$ cat config.mk
export PLATFORM = ihp-sg13g2
export DESIGN_NAME = serial_adder_ctrl
export DESIGN_NICKNAME = d
export VERILOG_FILES = /design/src/rtl/serial_add_pkg.sv /design/src/rtl/full_adder_cell.sv /design/src/rtl/serial_adder_ctrl.sv
export SDC_FILE = /design/constraint.sdc
export NUM_CORES = 1
export LEC_CHECK = 0
export BUFFER_PORTS_ARGS = -buffer_cell sg13g2_buf_4
export CELL_PAD_IN_SITES_DETAIL_PLACEMENT = 0
export CELL_PAD_IN_SITES_GLOBAL_PLACEMENT = 1
export CORE_MARGIN = 22
export CORE_UTILIZATION = 48
export CTS_CLUSTER_DIAMETER = 30
export DETAILED_ROUTE_END_ITERATION = 8
export PLACE_DENSITY = 0.95
export SLEW_MARGIN = 20
export SYNTH_ARGS = -nofsm -noshare
export SYNTH_HDL_FRONTEND = slang
export SYNTH_HIERARCHICAL = 1
export SYNTH_SLANG_ARGS = --single-unit
$ cat constraint.sdc
create_clock -name clk -period 1.56 [get_ports clk]
set_input_delay 0.468 -clock clk [delete_from_list [all_inputs] [get_ports clk]]
set_output_delay 0.468 -clock clk [all_outputs]
set_load 0.05 [all_outputs]
$ cat src/rtl/serial_add_pkg.sv
// Shared types and limits for the bit-serial adder sequencer.
// Imported by serial_adder_ctrl; optional overflow flag via SERIAL_ADD_OVF_EN.
package serial_add_pkg;

    typedef enum logic [1:0] {
        IDLE = 2'd0,
        RUN  = 2'd1,
        DONE = 2'd2
    } state_t;

    localparam int WIDTH_MIN = 2;
    localparam int WIDTH_MAX = 32;

    function automatic bit width_ok(input int w);
        return (w >= WIDTH_MIN) && (w <= WIDTH_MAX);
    endfunction

endpackage

$ cat src/rtl/full_adder_cell.sv
// One-bit full adder; the only arithmetic in the serial adder.
// Purely combinational.
module full_adder_cell (
    input  logic x,
    input  logic y,
    input  logic ci,
    output logic s,
    output logic co
);

    assign s  = x ^ y ^ ci;
    assign co = (x & y) | (x & ci) | (y & ci);

endmodule

$ cat src/rtl/serial_adder_ctrl.sv
// Bit-serial adder sequencer: one full-adder cell reused WIDTH times, LSB first.
// Define SERIAL_ADD_OVF_EN to add the registered signed-overflow output ovf.
module serial_adder_ctrl
    import serial_add_pkg::*;
#(
    parameter int WIDTH = 8
) (
    input  logic             clk,
    input  logic             rst,
    input  logic             start,
    input  logic [WIDTH-1:0] a,
    input  logic [WIDTH-1:0] b,
    input  logic             cin,
    output logic             busy,
    output logic             done,
    output logic [WIDTH-1:0] sum,
    output logic             cout
`ifdef SERIAL_ADD_OVF_EN
    ,
    output logic             ovf
`endif
);

    localparam int CW = (WIDTH > 1) ? $clog2(WIDTH) : 1;
    localparam logic [CW-1:0] LAST = CW'(WIDTH - 1);

    if (!width_ok(WIDTH)) begin : g_bad_width
        $error("serial_adder_ctrl: WIDTH must be in 2..32");
    end

    state_t state;
    state_t state_nxt;

    logic [CW-1:0]    cnt;
    logic [WIDTH-1:0] a_sr;
    logic [WIDTH-1:0] b_sr;
    logic             carry;

    logic fa_s;
    logic fa_co;
    logic accept;
    logic step;
    logic last;

    full_adder_cell u_cell (
        .x  (a_sr[0]),
        .y  (b_sr[0]),
        .ci (carry),
        .s  (fa_s),
        .co (fa_co)
    );

    always_comb begin
        accept = 1'b0;
        step   = 1'b0;
        last   = 1'b0;
        if (state == IDLE || state == DONE) begin
            accept = start;
        end
        if (state == RUN) begin
            step = 1'b1;
            last = (cnt == LAST);
        end
    end

    always_comb begin
        state_nxt = state;
        busy      = 1'b0;
        done      = 1'b0;
        unique case (state)
            IDLE: begin
                if (start) state_nxt = RUN;
            end
            RUN: begin
                busy = 1'b1;
                if (last) state_nxt = DONE;
            end
            DONE: begin
                done      = 1'b1;
                state_nxt = start ? RUN : IDLE;
            end
            default: state_nxt = IDLE;
        endcase
    end

    always_ff @(posedge clk) begin
        if (rst) begin
            state <= IDLE;
        end else begin
            state <= state_nxt;
        end
    end

    // Sum bits enter at the MSB so the LSB-first result lands aligned after WIDTH shifts.
    always_ff @(posedge clk) begin
        if (rst) begin
            cnt   <= '0;
            a_sr  <= '0;
            b_sr  <= '0;
            carry <= 1'b0;
            sum   <= '0;
            cout  <= 1'b0;
        end else if (accept) begin
            cnt   <= '0;
            a_sr  <= a;
            b_sr  <= b;
            carry <= cin;
            sum   <= '0;
            cout  <= 1'b0;
        end else if (step) begin
            cnt   <= cnt + CW'(1);
            a_sr  <= a_sr >> 1;
            b_sr  <= b_sr >> 1;
            carry <= fa_co;
            sum   <= {fa_s, sum[WIDTH-1:1]};
            if (last) cout <= fa_co;
        end
    end

`ifdef SERIAL_ADD_OVF_EN
    // On the last step the carry flop holds the carry into the MSB.
    always_ff @(posedge clk) begin
        if (rst || accept) begin
            ovf <= 1'b0;
        end else if (last) begin
            ovf <= carry ^ fa_co;
        end
    end
`endif

endmodule

==> results of run 1 <==
[cell type report]
cell class / count / area [sq um]
timing repair buffer: 41 / 517
clock inverter: 1 / 5.44
fill: 314 / 2230
tie: 31 / 225
multi-input combinational: 100 / 1070
sequential: 31 / 1520
clock buffer: 9 / 131
inverter: 18 / 111
[layout by cell type (no fill, tap or decap), drive strengths merged, types with 5 or more instances in the layout]
cell type	n
buf	50
dfrbpq	31
tiehi	31
a21oi	28
nand2	19
inv	19
o21ai	14
mux2	13
nand3	5
nor2	5
[stage by stage]
stage               std cells  hold WS [ps]  setup slack (ps)
global placement          221           292               299
floorplan                 189           275               560
global route              231           326               251
finish                    231           303               307
detailed placement        221           298               294
CTS                       231           308               291
[routing by layer]
metal | GRT usage | wire [um] | vias to the layer above
Metal2 | 0.123 | 2540 | 483
Metal4 | 0 | 40 | 0
Metal5 | 0 | 0 | -
Metal3 | 0.0768 | 2010 | 13
Metal1 | - | - | 667
[worst register-to-register path: stages, from the launching register on]
cell and delay, ps:
dfrbpq_1 230, nand2b_2 160, inv_8 50, buf_1 190, mux2_1 210, a21oi_1 80
[path summary, 6_finish.rpt]
path         startpoint  endpoint  slack [ps]  cells after the start
max            state[0]      busy         310                      3
min              sum[0]    sum[0]         300                      2
max reg2reg    state[0]   b_sr[1]         520                      5
min reg2reg      sum[0]    sum[0]         300                      2
[power by group]
group / switching [uW] / internal, uW
registers: 12.9 / 1120
logic: 92.1 / 80.7
clock network: 175 / 212
[sequential cells by signal, summed over array words and instances (netlist names)]
signal / flops
carry: 1
sum: 8
b_sr: 8
state: 2
cnt: 3
cout: 1
a_sr: 8
[kinds of logic after synthesis]
| family | count (synthesis) | synth area share |
|---|---|---|
| compound gates | 45 | 0.156 |
| simple gates | 38 | 0.114 |
| flops | 31 | 0.532 |
| buf+inv | 27 | 0.0928 |
| mux | 13 | 0.0826 |
| xor+xnor | 4 | 0.0203 |
| other cells | 1 | 0.00254 |
==> summary.md, run 1 <==
| Metric | Value |
|---|---|
| Status | `completed` |
| Drt first pass iters | `4` |
| Largest net degree at the start of global routing | `9` |
| Ys flop type | `dfrbpq_1` |
| Clk sink count | `31` |
| Placed Instance Area | `0.00344 sq mm` |
| Crit path kind | `reg -> out` |
| DRC violations left | `0` |
| Endpoints failing hold | `0` |
| CTS root buffer | `buf_4` |
| Final core utilization | `0.615` |
| Final Cycle Share | `0.803` |
| Worst path top cell family by delay | `flip-flops` |
| Critical Path, Cell by Cell | `nand2b_2 > inv_8 > buf_4` |
| Yosys top cell area share | `0.532` |
| Post-synth top area cell | `dfrbpq_1` |
| Tap Cells | `0` |
| Most frequent cell after synthesis | `dfrbpq_1` |
| CTS tree | `built` |
| # hold bufs at CTS | `0` |
| Drt via density | `5.03` |
| Final instance area | `0.00357 sq mm` |
| Num ports | `31` |
| Final Critical Period | `1250 ps` |
| Clock Skew | `approximately 2.6 ps` |
| Slowest stage delay, CP | `roughly 230 ps` |
| CTS buffer count | `9` |
| Buffer depth of the longest clock path | `2` |
| Buf+Inv Stages, Crit Path | `2` |
| Final #Nets | `252` |
| Area Overhead vs Synth | `25.1%` |
| Critical-path top delay cell | `dfrbpq_1` |
| LEAKAGE | `0.159 uW` |
| Placeable core area | `around 0.0058 sq mm` |
| RePlAce Congestion | `0.506` |
| CP max FO | `7` |
| Overflow after GRT | `0` |
| Post-Synthesis Cells | `159` |
| First-pass GRT wire length | `7390 um` |
| DRT Wirelength | `4590 um` |
| Top cells by area, synth | `dfrbpq_1 (53%), mux2_1 (8.3%), a21oi_1 (7.0%)` |
| Die Ht | `121 um` |
| Worst-Margin Slew | `about 210 ps` |
| Slew headroom | `0.914` |
| Worst min-delay path category | `reg -> reg` |
| RSZ-0062 raised after global routing | `no` |
| H-Tree Depth | `3` |
| Vias in the first global route | `1,234` |
| Initial antenna violation count | `0` |
| Ant. Diodes | `0` |
| CP startpoint kind | `flop` |
| Sequential share of the synthesized area | `0.532` |
| CP endpoint kind | `primary output` |
| WP data arrival | `790 ps` |
| Avg WL per Cell | `a little under 20 um` |
| Final setup vio count | `0` |
| Max Clk Rate | `0.798 GHz` |
| Die X | `around 120 um` |
| Post-DRT Antenna Nets | `0` |
| Total power draw | `~1700 uW` |
| Initial core utilization | `0.492` |
| Number of port buffers | `30` |
| Cell area after synthesis | `0.00286 sq mm` |
| Synth cell types | `27` |
| Max IR drop VDD | `4160 uV` |
| Final HPWL DP | `3650 um` |
| Post-CTS setup buffer count | `0` |
| Number of synthesis warnings | `4` |
| Site row count | `20` |
| Syn Area/Cell | `18.0 sq um` |
| Clock latency on the worst-skew pair | `220 ps` |
| Final count of pins violating max slew | `0` |
| Clock slew at reported path FFs | `about 40 ps` |
| Max-fanout violation count | `0` |
| Total number of vias | `1,163` |
| Synthesis-stage register bit count | `31` |
| Die Outline Area | `0.0147 sq mm` |
| Resize count post-CTS | `0` |
| First DRT Iteration DRCs | `28` |
| Max Cap Viol | `0` |
| Setup_tns | `0 ps` |
| Total GRT Usage | `0.0485` |
| Most instantiated cells after synthesis | `dfrbpq_1 (31), a21oi_1 (22), nand2_1 (19)` |
| Worst EP required | `1090 ps` |
| Share of cells above drive strength 1 | `0.212` |
| Pwr dens | `475 mW/mm^2` |
(Power assumes the default switching activity.)
==> inputs of run 2 (changes only) <==
--- a/config.mk
+++ b/config.mk
@@ -9,10 +9,10 @@
 export CELL_PAD_IN_SITES_DETAIL_PLACEMENT = 0
 export CELL_PAD_IN_SITES_GLOBAL_PLACEMENT = 1
 export CORE_MARGIN = 22
-export CORE_UTILIZATION = 48
+export CORE_UTILIZATION = 44
 export CTS_CLUSTER_DIAMETER = 30
 export DETAILED_ROUTE_END_ITERATION = 8
-export PLACE_DENSITY = 0.95
+export PLACE_DENSITY = 0.91
 export SLEW_MARGIN = 20
 export SYNTH_ARGS = -nofsm -noshare
 export SYNTH_HDL_FRONTEND = slang
==> constraint.sdc (replaced) <==
create_clock -name clk -period 1.2 [get_ports clk]
set_input_delay 0.36 -clock clk [delete_from_list [all_inputs] [get_ports clk]]
set_output_delay 0.36 -clock clk [all_outputs]
set_load 0.05 [all_outputs]
==> summary.md, run 2 (same netlist as run 1, synthesis figures left out) <==
| Metric | Value |
|---|---|
| Worst Setup Slack, final | `91.1 ps` |
| Global routing usage on Metal3 | `0.0657` |
| DRT Wirelength | `4800 um` |
| Initial antenna violation count | `0` |
| DRC violations left | `0` |
| Leading cell types in the layout, fill and taps excluded | `buf_4 (40), dfrbpq_1 (31), tiehi (31)` |
| Drt first pass iters | `4` |
| Max Clk Rate | `0.902 GHz` |
| Crit path kind | `reg -> out` |
| Vias in the first global route | `1,292` |
| H-Tree Depth | `3` |
| Most common cell after layout, fill and taps aside | `buf_4` |
| Worst EP required | `840 ps` |
| Final Cycle Share | `0.924` |
| Max-fanout violation count | `0` |
| Number of port buffers | `30` |
| Tap Cells | `0` |
| Num ports | `31` |
| Post-DRT Antenna Nets | `0` |
| Share of cells above drive strength 1 | `0.229` |
| Total number of vias | `1,189` |
| Die X | `about 120 um` |
| # hold bufs at CTS | `0` |
| Final count of pins violating max slew | `0` |
| Status | `completed` |
| CP endpoint kind | `primary output` |
| Final setup vio count | `0` |
| Overflow after GRT | `0` |
| Flop-to-flop setup slack | `220 ps` |
| Routing usage on Metal2 | `0.129` |
| Max Cap Viol | `0` |
| Site row count | `21` |
| Placeable core area | `0.00636 sq mm` |
| Fill cells | `roughly 360` |
| Clk sink count | `31` |
| Largest registers | `a_sr (8), b_sr (8), sum (8)` |
| Worst min-delay path category | `in -> reg` |
| RePlAce Congestion | `0.482` |
| First-pass GRT wire length | `7920 um` |
| Drt via density | `5.04` |
| Gr busiest metal | `Metal2` |
| Total GRT Usage | `0.0470` |
| Die Outline Area | `about 0.016 sq mm` |
| Slew headroom | `0.920` |
| Pwr dens | `613 mW/mm^2` |
| Clock Skew | `approximately 4.4 ps` |
| Metal4 Use GR | `0.00182` |
| Endpoints failing hold | `0` |
| WP data arrival | `between 700 and 800 ps` |
| Final #Nets | `257` |
| Final instance area | `0.00362 sq mm` |
| Post-CTS setup buffer count | `1` |
| RSZ-0062 raised after global routing | `no` |
| Largest net degree at the start of global routing | `9` |
| Area Overhead vs Synth | `26.9%` |
| Final Critical Period | `1110 ps` |
| Buffer depth of the longest clock path | `2` |
| CP max FO | `8` |
| Initial core utilization | `0.449` |
| Die Ht | `approximately 120 um` |
| CP startpoint kind | `flop` |
| Ant. Diodes | `0` |
| Non-filler cells, final | `236` |
| Final HPWL DP | `3800 um` |
| LEAKAGE | `0.189 uW` |
| Placed Instance Area | `0.00348 sq mm` |
| CTS root buffer | `buf_4` |
| CTS tree | `built` |
| Clock latency on the worst-skew pair | `220 ps` |
| Setup_tns | `0 ps` |
| Fin Hold WS | `294 ps` |
| Max IR drop VDD | `3720 uV` |
| CTS buffer count | `9` |
| Worst-Margin Slew | `202 ps` |
| Placed insts | `225` |
| Pre-CTS setup slack | `75.0 ps` |
| Avg WL per Cell | `20.3 um` |
| Resize count post-CTS | `0` |
| First DRT Iteration DRCs | `39` |
| Clock slew at reported path FFs | `40 ps` |
-- run 2: changes by cell type in the layout (fill, tap and decap cells not counted) --
cell,previous run,this run
buf_2,1,5
buf_4,39,40
-- run 2: through the flow --
| step | util | power, uW |
|---|---|---|
| 2_1_floorplan | - | 1660 |
| 3_3_place_gp | 0.547 | 1720 |
| 3_5_place_dp | 0.547 | 1730 |
| 4_1_cts | 0.569 | 2240 |
| 5_1_grt | 0.569 | 2300 |
| 6_report | 0.569 | 2220 |
-- run 2: layout make-up --
cell class,count,area [sq um],share of cell area
sequential,31,1520,0.419
multi-input combinational,100,1070,0.294
timing repair buffer,46,568,0.157
tie,31,225,0.0621
clock buffer,9,131,0.0361
inverter,18,111,0.0305
clock inverter,1,5.44,0.00150
-- run 2: critical path, cell delays in order, from the launching register on --
cell and delay, ps:
dfrbpq_1 230, nand2b_2 120, inv_8 60, buf_4 130
-- run 2: final timing paths --
check / from / end / cells after the start
setup / recovery: state[0] / busy / 3
hold reg to reg: sum[4] / sum[3] / 2
setup reg to reg: state[1] / carry / 5
hold / removal: rst / a_sr[3] / 2
-- run 2: layer usage --
| metal | vias to the layer above | wire length, um |
|---|---|---|
| Metal3 | 12 | 1890 |
| Metal1 | 680 | - |
| Metal4 | 0 | 74 |
| Metal2 | 497 | 2830 |
| Metal5 | - | 0 |
-- run 2: where the power goes --
part	total (uW)	internal, uW	switching, uW
Combinational	237	112	125
Clock	508	276	232
Sequential	1480	1460	16.8
Total	2220	1850	374
==> inputs of run 3 (changes only) <==
--- a/config.mk
+++ b/config.mk
@@ -12,6 +12,7 @@
 export CORE_UTILIZATION = 44
 export CTS_CLUSTER_DIAMETER = 30
 export DETAILED_ROUTE_END_ITERATION = 8
+export MAX_ROUTING_LAYER = Metal4
 export PLACE_DENSITY = 0.91
 export SLEW_MARGIN = 20
 export SYNTH_ARGS = -nofsm -noshare
==> summary.md, run 3 (same netlist as run 1, synthesis figures left out) <==
| Metric | Value |
|---|---|
| Die X | `125 um` |
| DRT Wirelength | `4820 um` |
| RSZ-0062 raised after global routing | `no` |
| Drt via density | `5.09` |
| Initial core utilization | `0.449` |
| Avg WL per Cell | `20.4 um` |
| Share of cells above drive strength 1 | `0.229` |
| Routed wl Metal3 | `1900 um` |
| CP startpoint kind | `flop` |
| Fill cells | `about 360` |
| # hold bufs at CTS | `0` |
| Crit path kind | `reg -> out` |
| Area Overhead vs Synth | `26.9%` |
| CTS root buffer | `buf_4` |
| Die Ht | `approximately 120 um` |
| Final setup vio count | `0` |
| Total power draw | `~2200 uW` |
| Status | `completed` |
| CP endpoint kind | `primary output` |
| Max Cap Viol | `0` |
| Largest net degree at the start of global routing | `9` |
| Num ports | `31` |
| Placed insts | `225` |
| Max Clk Rate | `0.901 GHz` |
| First DRT Iteration DRCs | `56` |
| Buffer depth of the longest clock path | `2` |
| Multi-input gate area | `0.00107 sq mm` |
| Largest registers | `a_sr (8), b_sr (8), sum (8)` |
| Clk sink count | `31` |
| Critical-path top delay cell | `dfrbpq_1` |
| WHS Path Cells | `2` |
| Non-filler cells, final | `about 240` |
| Overflow after GRT | `0` |
| Post-DRT Antenna Nets | `0` |
| Clock Skew | `4.62 ps` |
| Slew headroom | `0.919` |
| Endpoints failing hold | `0` |
| Max IR drop VDD | `between 3000 and 4000 uV` |
| Placeable core area | `0.00636 sq mm` |
| Final #Nets | `between 200 and 300` |
| Site row count | `21` |
| Tap Cells | `0` |
| DRC violations left | `0` |
| Register Area | `0.00152 sq mm` |
| CTS tree | `built` |
| Worst path top cell family by delay | `flip-flops` |
| Final Cycle Share | `0.925` |
| Worst min-delay path category | `in -> reg` |
| First-pass GRT wire length | `7960 um` |
| Drt first pass iters | `4` |
| Number of port buffers | `30` |
| Slowest stage delay, CP | `between 200 and 250 ps` |
| Worst-Margin Slew | `203 ps` |
| Total number of vias | `approximately 1,200` |
| Worst path depth | `3` |
| Final count of pins violating max slew | `0` |
| Clock slew at reported path FFs | `40 ps` |
| Setup_tns | `0 ps` |
| Final HPWL DP | `3800 um` |
| Critical Path, Cell by Cell | `nand2b_2 > inv_8 > buf_4` |
| CTS buffer count | `9` |
| Routed wl Metal4 | `~70 um` |
| Final Critical Period | `approximately 1100 ps` |
| Total GRT Usage | `0.0655` |
| Die Outline Area | `roughly 0.016 sq mm` |
| Leading cell types in the layout, fill and taps excluded | `buf_4 (40), dfrbpq_1 (31), tiehi (31)` |
| RePlAce Congestion | `0.593` |
| Vias in the first global route | `approximately 1,300` |
| Buf+Inv Stages, Crit Path | `2` |
| Pwr dens | `roughly 610 mW/mm^2` |
| LEAKAGE | `around 0.19 uW` |
| Clock latency on the worst-skew pair | `between 200 and 250 ps` |
| Most common cell after layout, fill and taps aside | `buf_4` |
| Initial antenna violation count | `0` |
| Ant. Diodes | `0` |
| CP max FO | `8` |
| Metal2 WL | `2860 um` |
| Final core utilization | `0.569` |
| Worst EP required | `approximately 840 ps` |
| H-Tree Depth | `3` |
| Worst Reg-to-Reg Cells | `5` |
| WP data arrival | `750 ps` |
| Max-fanout violation count | `0` |
-- run 3: cell counts in the layout (fill, tap and decap cells not counted) --
No cell type changed its count.
-- run 3: power breakdown --
group | internal [uW] | switching [uW]
Sequential | 1460 | 16.7
Clock | 276 | 234
Combinational | 112 | 125
-- run 3: area by class of cell --
class                      instances  share of cell area
clock buffer                       9              0.0361
clock inverter                     1             0.00150
inverter                          18              0.0305
multi-input combinational        100               0.294
sequential                        31               0.419
tie                               31              0.0621
timing repair buffer              46               0.157
-- run 3: worst paths after layout --
kind	from	endpoint	slack, ps
setup reg to reg	state[1]	carry	210
hold / removal	rst	a_sr[3]	290
setup / recovery	state[0]	busy	90
hold reg to reg	sum[4]	sum[3]	300
-- run 3: worst reg2reg max path, stage delays in order (launching register included) --
cell and delay, ps:
dfrbpq_1 190, nand2b_2 120, buf_1 160, buf_1 190
nand3_1 110, a21oi_1 100
-- run 3: through the flow --
| stage | area, sq um | hold WS [ps] | worst slack (ps) |
|---|---|---|---|
| after floorplan | 3070 | 275 | 308 |
| after global placement | 3480 | 289 | 137 |
| after detailed placement | 3480 | 294 | 75.0 |
| after CTS | 3620 | 290 | 69.5 |
| after global routing | 3620 | 281 | 24.8 |
| final | 3620 | 292 | 89.7 |
-- run 3: routing by layer --
metal	vias to the layer above	share of wire	GRT usage
Metal1	680	-	-
Metal2	507	0.59	0.129
Metal3	14	0.39	0.0657
Metal4	0	0.015	0.00182
Metal5	-	0	-
-- run 3: repair_timing --
| action | in CTS | in global routing |
|---|---|---|
| gates resized for setup | 0 | 0 |
| setup buffers | 1 | 0 |
| setup endpoints to repair | 1 | 0 |
